===== config.mk =====
export PLATFORM = asap7
export DESIGN_NAME = fifo_wr_arbiter
export DESIGN_NICKNAME = d
export VERILOG_FILES = /design/src/rtl/fifo_arb_pkg.sv /design/src/rtl/rr_pick.sv /design/src/rtl/fifo_wr_arbiter.sv
export SDC_FILE = /design/constraint.sdc
export NUM_CORES = 1
export LEC_CHECK = 0
export BUFFER_PORTS_ARGS = -buffer_cell BUFx2_ASAP7_75t_R
export CAP_MARGIN = 20
export CORE_MARGIN = 1
export CORE_UTILIZATION = 39
export CORNER = TC
export DETAILED_ROUTE_END_ITERATION = 8
export PLACE_DENSITY = 0.74
export SYNTH_ARGS = -nofsm -noshare
export SYNTH_HDL_FRONTEND = slang
export SYNTH_SLANG_ARGS = --single-unit

===== constraint.sdc =====
# times in ps, capacitances in fF
create_clock -name clk -period 677 [get_ports clk]
set_clock_uncertainty 20 [all_clocks]
set_input_delay 67.7 -clock clk [delete_from_list [all_inputs] [get_ports clk]]
set_output_delay 67.7 -clock clk [all_outputs]
set_load 10 [all_outputs]

===== src/rtl/fifo_arb_pkg.sv =====
// ============================================================================
// fifo_arb_pkg : shared types and constants for the FIFO port arbiters
// Revision 1.0 : initial release
// ============================================================================
`default_nettype none

package fifo_arb_pkg;

  typedef enum logic {
    IDLE  = 1'b0,
    BURST = 1'b1
  } arb_state_t;

  localparam int STAT_W = 16;

endpackage : fifo_arb_pkg

`default_nettype wire


===== src/rtl/rr_pick.sv =====
// ============================================================================
// rr_pick : combinational round-robin search, first set bit at or after ptr
// Revision 1.0 : initial release
// ============================================================================
`default_nettype none

module rr_pick #(
  parameter int N   = 4,
  parameter int IDW = $clog2(N)
) (
  input  logic [N-1:0]   req,
  input  logic [IDW-1:0] ptr,
  output logic           found,
  output logic [IDW-1:0] idx
);

  int             cand;
  logic [IDW-1:0] cand_idx;

  always_comb begin
    found    = 1'b0;
    idx      = '0;
    cand     = 0;
    cand_idx = '0;
    for (int k = 0; k < N; k++) begin
      // ptr is always below N, so one subtraction is enough to wrap
      cand = int'(ptr) + k;
      if (cand >= N) cand = cand - N;
      cand_idx = IDW'(cand);
      if (!found && req[cand_idx]) begin
        found = 1'b1;
        idx   = cand_idx;
      end
    end
  end

endmodule : rr_pick

`default_nettype wire


===== src/rtl/fifo_wr_arbiter.sv =====
// ============================================================================
// fifo_wr_arbiter : round-robin burst-holding arbiter for the FIFO write port
// Optional macro ARB_STATS_EN builds per-requester saturating beat counters.
// Revision 1.0 : initial release
// ============================================================================
`default_nettype none

module fifo_wr_arbiter
  import fifo_arb_pkg::*;
#(
  parameter int N         = 4,
  parameter int WIDTH     = 8,
  parameter int MAX_BURST = 4,
  parameter int IDW       = $clog2(N)
) (
  input  logic                clk,
  input  logic                rst,
  input  logic [N-1:0]        req_valid,
  input  logic [N*WIDTH-1:0]  req_data,
  output logic [N-1:0]        req_ready,
  input  logic                fifo_full,
  output logic                fifo_wr,
  output logic [WIDTH-1:0]    fifo_wr_data,
  output logic [IDW-1:0]      grant_id,
  output logic                busy,
  output logic [N*STAT_W-1:0] stat_beats
);

  localparam int            BCW       = 8;
  localparam logic [BCW-1:0] LAST_BEAT = BCW'(MAX_BURST - 1);

  arb_state_t     state_q, state_d;
  logic [IDW-1:0] rr_ptr_q, rr_ptr_d;
  logic [IDW-1:0] grant_id_q, grant_id_d;
  logic [BCW-1:0] beat_cnt_q, beat_cnt_d;

  logic           pick_found;
  logic [IDW-1:0] pick_idx;
  logic           xfer;
  logic           holder_valid;
  logic [IDW-1:0] next_ptr;
  logic [WIDTH-1:0] sel_data;

  rr_pick #(
    .N   (N),
    .IDW (IDW)
  ) u_rr_pick (
    .req   (req_valid),
    .ptr   (rr_ptr_q),
    .found (pick_found),
    .idx   (pick_idx)
  );

  always_comb begin
    sel_data = '0;
    for (int i = 0; i < N; i++) begin
      if (grant_id_q == IDW'(i)) sel_data = req_data[i*WIDTH +: WIDTH];
    end
  end

  assign holder_valid = req_valid[grant_id_q];
  assign xfer         = (state_q == BURST) && holder_valid && !fifo_full;
  assign next_ptr     = (grant_id_q == IDW'(N - 1)) ? '0 : grant_id_q + 1'b1;

  always_comb begin
    req_ready = '0;
    if (state_q == BURST && !fifo_full) req_ready[grant_id_q] = 1'b1;
  end

  assign fifo_wr      = xfer;
  assign fifo_wr_data = xfer ? sel_data : '0;
  assign grant_id     = grant_id_q;
  assign busy         = (state_q == BURST);

  always_comb begin
    state_d    = state_q;
    rr_ptr_d   = rr_ptr_q;
    grant_id_d = grant_id_q;
    beat_cnt_d = beat_cnt_q;
    case (state_q)
      IDLE: begin
        if (pick_found) begin
          grant_id_d = pick_idx;
          beat_cnt_d = '0;
          state_d    = BURST;
        end
      end
      BURST: begin
        // Dropping valid ends the grant even while the FIFO is full
        if (!holder_valid || (xfer && beat_cnt_q == LAST_BEAT)) begin
          state_d  = IDLE;
          rr_ptr_d = next_ptr;
        end else if (xfer) begin
          beat_cnt_d = beat_cnt_q + 1'b1;
        end
      end
      default: state_d = IDLE;
    endcase
  end

  always_ff @(posedge clk or negedge rst) begin
    if (!rst) begin
      state_q    <= IDLE;
      rr_ptr_q   <= '0;
      grant_id_q <= '0;
      beat_cnt_q <= '0;
    end else begin
      state_q    <= state_d;
      rr_ptr_q   <= rr_ptr_d;
      grant_id_q <= grant_id_d;
      beat_cnt_q <= beat_cnt_d;
    end
  end

`ifdef ARB_STATS_EN
  for (genvar i = 0; i < N; i++) begin : g_stat
    logic [STAT_W-1:0] cnt_q, cnt_d;

    always_comb begin
      cnt_d = cnt_q;
      if (xfer && grant_id_q == IDW'(i) && cnt_q != '1) cnt_d = cnt_q + 1'b1;
    end

    always_ff @(posedge clk or negedge rst) begin
      if (!rst) cnt_q <= '0;
      else      cnt_q <= cnt_d;
    end

    assign stat_beats[i*STAT_W +: STAT_W] = cnt_q;
  end
`else
  assign stat_beats = '0;
`endif

endmodule : fifo_wr_arbiter

`default_nettype wire


==> flow_summary.yaml, run 1 <==
status:
  status: "complete, no violations"
cells_and_area:
  diodes: 0
  layout-drive-gt1-share_pct: 39.4
  stdcell_area_um2: 27.2
  syn2layout_area_growth_pct: 15.2
  layout_commonest_cell: "TIELOx1"
  final_cell_mix: "64 x TIELOx1, 58 x BUFx2, 23 x AO21x1, 18 x AND2x2, 15 x INVx1"
  nets: 327
  fillers: 366
clocking:
  cts_buffers: 3
  clk_latency_ps: 41
  cts.sinks: 13
  postCtsHoldBufs: 0
  ctsResizeCount: 0
  ctsLongestPathBuffers: 2
  clk_pin_slew_ps: 24
  cts_setup_buffers: 0
  htree_levels: 1
  cts-root-buf: "BUFx2"
  cts_tree: "built"
critical_path:
  required_ps: 589
  ff2ff_setup_slack_ps: 313
  regToRegEndpoint: "rr_ptr_q[0]"
  path_cells: "INVx1 > AO21x1 > OR2x2 > OA211x2 > BUFx2"
  worstReg2RegStart: "grant_id[0]"
  endpoint: "fifo_wr_data[7]"
  reg2regPathDepth: 3
  end_kind: "output pin"
  arrival_ps: 418
  path_class: "flop to output pin"
  setup.worst_path.start: "grant_id[0]"
  startpoint_type: "flop"
  slowest_delay_ps: 135
  cp_max_fo: 26
  cp_slowest_cell: "DFFASRHQNx1"
yosys:
  yosysSeqAreaShare_pct: 20.9
  ys_ff_latch: 13
  ys_async_sr_fraction_pct: 100
  synth_cell_type_count: 35
  synth_top_area_share_pct: 21.3
  syn_area_um2: 23.6
  yosysWarnings: 1
  synth_top_flop_cell: "DFFASRHQNx1"
  synth_top_area_cell: "BUFx2"
  ys_top_cells_by_area: "BUFx2 21%, DFFASRHQNx1 21%, AO21x1 8.5%, AND2x2 6.7%, OA211x2 5.9%"
  synthCells: 227
  syn_avg_cell_area_um2: 0.104
pwr:
  clkPwrFrac_pct: 5.7
  swShare_pct: 57.0
  p_leak_nw: 18.5
  ir_drop_mv: 1.74
  p_switching_mw: 0.133
  p_int_mw: 0.100
  seq_power_share_pct: 23.5
  power.share.combinational_pct: 70.9
  powerDensity_nw_per_um2: 8570
drt:
  drt_pass1_iterations: 2
  ant_nets: 0
  route.detailed.drc: 0
  num_vias: 1962
  wirelength_um: 518
  wl_per_cell_um: 1.51
  vias_per_cell: 5.72
  drtIter0Drc: 47
timing:
  finalSetupViolCount: 0
  relSlewSlack_pct: 45.0
  min_period_ps: 506
  setup_tns_ps: 0
  rsz0062_at_grt: "no"
  worst_pin_slew_ps: 176
  fmax_ghz: 1.98
  fin_crit_sh_pct: 74.7
  slew_viol_final: 0
  hold_viol: 0
floorplan:
  core_area_um2: 58.4
  die_h_um: 9.78
  start_util_pct: 40.5
  dieArea_um2: 95.7
  chipWidth_um: 9.78
  num_io_pins: 119
  rows: 28
grt:
  grt_pass1_vias: 1854
  grt_pass1_wl_um: 808
  gr-total-overflow: 0
  grtUsageTotal_pct: 6.39
  grt_max_degree: 27
worst_hold_path:
  hp-class: "input pin to async pin"
place:
  portBuffers: 54
  dpl_cell_area_um2: 26.9
  routabilityCongestion: 0.503
  dpl.hpwl_um: 422
job:
  cap_viol_max_count: 0
-- critical path, delay by kind of cell, from the launching register on --
family / cells / cell delay (ps)
and+or+nand+nor: 1 / 22
buffers and inverters: 2 / 138
DFF: 1 / 135
AOI/OAI and AO/OA: 2 / 78
-- cell usage after synthesis (4+ instances only) --
cell and number:
AND2x2 18, AND3x1 6, AO21x1 23, BUFx2 69, DFFASRHQNx1 13, INVx1 15
NAND2x1 7, NOR2x1 8, OA211x2 12, OA21x2 5, OR2x2 10, OR3x1 4
-- layer usage --
layer  vias to the layer above  GRT usage (%)  wire length, µm
M6                           0              0                0
M5                           0           4.41               55
M3                         170           10.1              202
M2                         975           14.3              186
M1                         752              -                -
M4                          65           3.10               74
M7                           -              0                0
-- cell type report --
cell class | instances | area (µm²) | share of cell area, %
repair buffers | 54 | 3.94 | 14.5
inverters | 17 | 0.802 | 2.95
flip-flops and latches | 13 | 4.93 | 18.1
well taps | 56 | 1.63 | 6.00
multi-input cells | 122 | 12.3 | 45.0
clock buffers | 4 | 0.292 | 1.07
tie cells | 77 | 3.37 | 12.4
-- worst min path at each step --
stage               slack, ps           from  depth (start not counted)             to
global placement           42  beat_cnt_q[7]                          1  beat_cnt_q[7]
global route                6            rst                          1  beat_cnt_q[6]
CTS                         5            rst                          1  beat_cnt_q[6]
floorplan                  27            rst                          0  beat_cnt_q[0]
detailed placement         42  beat_cnt_q[7]                          1  beat_cnt_q[7]
finish                      4            rst                          1  beat_cnt_q[6]
-- logic make-up (layout without fill, tap and decap cells) --
family	Yosys count	count (layout)	share of synthesized area [%]
other	2	77	0.370
AND/OR/NAND/NOR	62	62	23.9
buffers and inverters	90	75	26.9
XOR/XNOR	1	1	0.679
AO/OA/AOI/OAI	59	59	27.3
flip-flops	13	13	20.9
-- per-stage QoR --
step           hold slack, ps  setup slack [ps]  cells  power (mW)  utilization, %
4_1_cts                  5.13               168    343       0.234            46.6
3_3_place_gp             41.7               222    339       0.220            46.1
5_1_grt                  6.14               151    343       0.242            46.6
3_5_place_dp             42.3               216    339       0.221            46.1
6_report                 4.08               171    343       0.233            46.6
2_1_floorplan            26.5               341    302       0.213               -
-- flip-flops by register name (all words and copies together), names as in the netlist --
register	count
grant_id	2
rr_ptr_q	2
busy	1
beat_cnt_q	8
-- power groups by stage --
stage	Sequential, mW	Combinational (mW)	Clock (mW)
3_3_place_gp	0.0553	0.164	0
4_1_cts	0.0549	0.165	0.0134
3_5_place_dp	0.0555	0.165	0
6_report	0.0547	0.165	0.0132
2_1_floorplan	0.0415	0.172	0
5_1_grt	0.0562	0.172	0.0140
Power figures use the tool's default switching activity.
==> run 2, diff against run 1 <==
clock period = 520 ps   (was 677 ps; I/O delays follow)
==> run 2 against run 1 <==
Effect of this change: clock power up 33%; non-clock buffer count up 2; flip-flop and latch count unchanged; power up 31%; register-to-register slack worse by 130 ps; first-iteration DRC count up 2.1%; critical path type unchanged.
==> flow_summary.yaml, run 2 (synthesis results as in run 1) <==
job:
  cap_viol_max_count: 0
timing:
  fmax_ghz: 2.38
  min_period_ps: 420
  fin_ws_ps: 100
  finalSetupViolCount: 0
  fin_crit_sh_pct: 80.7
  hold_viol: 0
  rsz0062_at_grt: "no"
  setup_tns_ps: 0
  worst_pin_slew_ps: 137
  relSlewSlack_pct: 57.3
  slew_viol_final: 0
  holdWs_ps: 4.65
critical_path:
  ff2ff_setup_slack_ps: 187
  path_cells: "INVx1 > AO21x1 > OR2x2 > OA211x2 > BUFx2"
  end_kind: "output pin"
  path_depth: 5
  slowest_delay_ps: 92
  worstReg2RegStart: "grant_id[1]"
  crit_family: "buffers and inverters"
  setup.worst_path.start: "grant_id[0]"
  regToRegEndpoint: "beat_cnt_q[4]"
  endpoint: "fifo_wr_data[6]"
  startpoint_type: "flop"
  reg2regPathDepth: 5
  cp_slowest_cell: "DFFASRHQNx1"
  required_ps: 448
  arrival_ps: 348
  cp_num_buf_inv: 2
  cp_max_fo: 20
  path_class: "flop to output pin"
grt:
  grt_max_degree: 21
  grt_pass1_wl_um: 852
  grtUsageTotal_pct: 6.79
  grt_pass1_vias: 1936
  gr-total-overflow: 0
floorplan:
  dieArea_um2: 95.7
  chipWidth_um: 9.78
  start_util_pct: 40.5
  core_area_um2: 58.4
  rows: 28
  num_io_pins: 119
  die_h_um: 9.78
worst_hold_path:
  hp-class: "input pin to async pin"
drt:
  drtIter0Drc: 48
  vias_per_cell: 5.72
  wl_per_cell_um: 1.54
  wirelength_um: 533
  num_vias: 1974
  ant_nets: 0
  drt_pass1_iterations: 3
  route.detailed.drc: 0
pwr:
  clkPwrFrac_pct: 5.8
  seq_power_share_pct: 21.7
  p_switching_mw: 0.174
  power.share.combinational_pct: 72.6
  powerDensity_nw_per_um2: 11200
  ir_drop_mv: 2.16
  p_int_mw: 0.131
  swShare_pct: 57.0
  p_leak_nw: 18.6
  total_power_mw: 0.306
cells_and_area:
  stdcell_area_um2: 27.4
  finalCoreUtilization_pct: 46.9
  nets: 329
  diodes: 0
  layout-drive-gt1-share_pct: 39.8
  largest_reg_flops: 8
  largest_register: "beat_cnt_q"
  layout_commonest_cell: "TIELOx1"
  final_cells: 345
  final_cell_mix: "64 x TIELOx1, 59 x BUFx2, 23 x AO21x1, 18 x AND2x2, 15 x INVx1"
  syn2layout_area_growth_pct: 15.9
clocking:
  cts-root-buf: "BUFx2"
  cts_buffers: 3
  cts_setup_buffers: 0
  ctsLongestPathBuffers: 2
  ctsResizeCount: 0
  cts_tree: "built"
  cts.sinks: 13
  clk_latency_ps: 42
  htree_levels: 1
  clk_pin_slew_ps: 25
place:
  dp.cells: 340
  dpl.hpwl_um: 429
  dpl_cell_area_um2: 27.0
  routabilityCongestion: 0.507
  portBuffers: 54
  pre_cts_slack_ps: 152
status:
  status: "complete, no violations"
run 2: cell types whose count changed in the layout (fill, tap and decap cells not counted), sizes merged:
cell / before / now
BUF: 58 / 60
run 2: layout make-up:
type	instances	area, µm²
clock buffer	4	0.292
fill	338	31.0
inverter	17	0.802
multi-input combinational	122	12.3
sequential	13	4.93
tap	56	1.63
tie	77	3.37
timing repair buffer	56	4.10
run 2: how the worst min path moves through the flow:
stage	to	cells past startpoint	startpoint	slack (ps)
after global routing	beat_cnt_q[7]	2	rst	4
final	busy	2	rst	5
after detailed placement	beat_cnt_q[7]	1	rst	40
after CTS	busy	2	rst	5
after global placement	beat_cnt_q[7]	1	rst	40
after floorplan	beat_cnt_q[0]	0	rst	11
run 2: worst register-to-register path, stage delays in order (launching register included):
cell,delay (ps)
DFFASRHQNx1,109
OR3x1,57
OA22x2,42
INVx4,22
AND5x1,44
AO221x2,22
run 2: timing repair:
action                     in CTS  in global routing
hold endpoints to repair       13                  0
hold buffers                    1                  0
setup endpoints to repair       0                  0
run 2: per-layer routing:
metal	vias up	global-route usage (%)	part of all wire (%)	routed length, µm
M6	0	0	0	0
M5	0	4.10	9.4	50
M2	962	15.2	35	186
M1	756	-	-	-
M4	60	3.27	16	83
M3	196	11.2	40	212
M7	-	0	0	0
run 2: power groups by stage:
stage / sequential [mW] / combinational [mW] / clock, mW
floorplan: 0.0540 / 0.224 / 0
global placement: 0.0669 / 0.221 / 0
detailed placement: 0.0670 / 0.221 / 0
CTS: 0.0661 / 0.222 / 0.0178
global route: 0.0679 / 0.231 / 0.0188
finish: 0.0662 / 0.222 / 0.0176
==> run 3, diff against run 2 <==
PLACE_DENSITY = 0.76   (was 0.74)
clock period = 376 ps   (was 520 ps; I/O delays follow)
==> run 3 against run 2 <==
Effect of this change: count of clock-buffer cells in the layout did not move; highest routed layer unchanged; sequential share of layout area fell by 0.38 points; critical endpoint is now fifo_wr_data[3]; register-to-register slack got worse by 110 ps.
==> flow_summary.yaml, run 3 (synthesis results as in run 1) <==
timing:
  worst_pin_slew_ps: 113
  finalSetupViolCount: 0
  hold_viol: 0
  fin_crit_sh_pct: 96.9
  slew_viol_final: 0
  min_period_ps: 364
  rsz0062_at_grt: "no"
  relSlewSlack_pct: 64.7
  setup_tns_ps: 0
  fmax_ghz: 2.74
  fin_ws_ps: 11.6
clocking:
  cts_buffers: 3
  ctsLongestPathBuffers: 2
  cts_tree: "built"
  htree_levels: 1
  clk_latency_ps: 41
  cts_setup_buffers: 0
  clk_pin_slew_ps: 24
  cts-root-buf: "BUFx2"
  cts.sinks: 13
drt:
  wl_per_cell_um: 1.53
  m2Wirelength_um: 202
  drtIter0Drc: 52
  vias_per_cell: 5.75
  drt_pass1_iterations: 3
  ant_nets: 0
  route.detailed.drc: 0
  wirelength_um: 535
  m3WireLength_um: 223
  num_vias: 2014
  route.m4.wl_um: 82
critical_path:
  worstReg2RegStart: "grant_id[1]"
  ff2ff_setup_slack_ps: 76
  endpoint: "fifo_wr_data[3]"
  arrival_ps: 307
  cp_max_fo: 16
  regToRegEndpoint: "beat_cnt_q[4]"
  setup.worst_path.start: "grant_id[0]"
  startpoint_type: "flop"
  end_kind: "output pin"
  required_ps: 318
  path_class: "flop to output pin"
  reg2regPathDepth: 5
grt:
  grtUsageTotal_pct: 6.51
  gr-total-overflow: 0
  grt_pass1_vias: 1861
  grt_max_degree: 18
  grt_pass1_wl_um: 825
job:
  cap_viol_max_count: 0
cells_and_area:
  layout-drive-gt1-share_pct: 40.8
  syn2layout_area_growth_pct: 18.4
  layout_commonest_cell: "TIELOx1"
  final_cells: 350
  diodes: 0
  largest_reg_flops: 8
  finalCoreUtilization_pct: 47.9
  final_cell_mix: "64 x TIELOx1, 52 x BUFx2, 23 x AO21x1, 18 x AND2x2, 15 x INVx1"
  largest_register: "beat_cnt_q"
  fillers: 357
  nets: 334
floorplan:
  num_io_pins: 119
  chipWidth_um: 9.78
  die_h_um: 9.78
  dieArea_um2: 95.7
  rows: 28
  start_util_pct: 40.5
  core_area_um2: 58.4
status:
  status: "complete, no violations"
worst_hold_path:
  hp-class: "input pin to async pin"
pwr:
  ir_drop_mv: 2.41
  powerDensity_nw_per_um2: 15600
  p_leak_nw: 19.7
place:
  pre_cts_slack_ps: 51.9
  routabilityCongestion: 0.511
  dp.cells: 344
  portBuffers: 54
  dpl.hpwl_um: 446
==> run 3: cell types whose count changed in the layout (fill, tap and decap cells not counted), sizes merged <==
cell	before	now
BUF	60	65
==> run 3: worst min path at each step <==
stage,startpoint,end,slack (ps),cells after the start
after floorplan,rst,beat_cnt_q[0],-4,0
after global placement,rst,beat_cnt_q[6],25,1
after detailed placement,rst,beat_cnt_q[6],25,1
after CTS,rst,beat_cnt_q[5],5,3
after global routing,rst,busy,5,3
final,rst,beat_cnt_q[0],6,3
==> run 3: power by group <==
group / switching, mW / total [mW] / internal [mW]
Combinational: 0.207 / 0.332 / 0.125
Clock: 0.0130 / 0.0238 / 0.0108
Sequential: 0.0231 / 0.0807 / 0.0576
Total: 0.243 / 0.437 / 0.193
==> run 3: layout make-up <==
cell class	instances	area (µm²)	area share, %
well taps	56	1.63	5.84
clock buffers	4	0.292	1.04
tie cells	77	3.37	12.0
inverters	17	0.802	2.87
multi-input cells	122	12.3	43.8
flip-flops and latches	13	4.93	17.6
repair buffers	61	4.69	16.8
==> run 3: worst max-delay path: stages (launching register included) <==
cell and delay (ps):
DFFASRHQNx1 71, BUFx6f 29, NAND2x1 16, OA21x2 23, OA22x2 31, INVx4 18, OA211x2 42, BUFx3 30
==> run 3: metal layers <==
layer / global-route usage (%) / part of all wire (%)
M3: 11.1 / 42
M2: 15.7 / 38
M6: 0 / 0
M5: 2.45 / 5.0
M4: 2.85 / 15
M7: 0 / 0
==> run 3: what timing repair did <==
item / in CTS / in global routing
gates resized for setup: 0 / 9
hold buffers: 2 / 0
endpoints found under the hold margin: 13 / 0
setup endpoints to repair: 0 / 8
==> run 3: stage by stage <==
step	total power, mW	area, µm²	hold slack [ps]
3_5_place_dp	0.408	27.4	24.9
6_report	0.437	28.0	5.96
4_1_cts	0.432	27.8	5.33
2_1_floorplan	0.384	26.9	-3.56
3_3_place_gp	0.407	27.4	24.6
5_1_grt	0.453	28.0	4.68
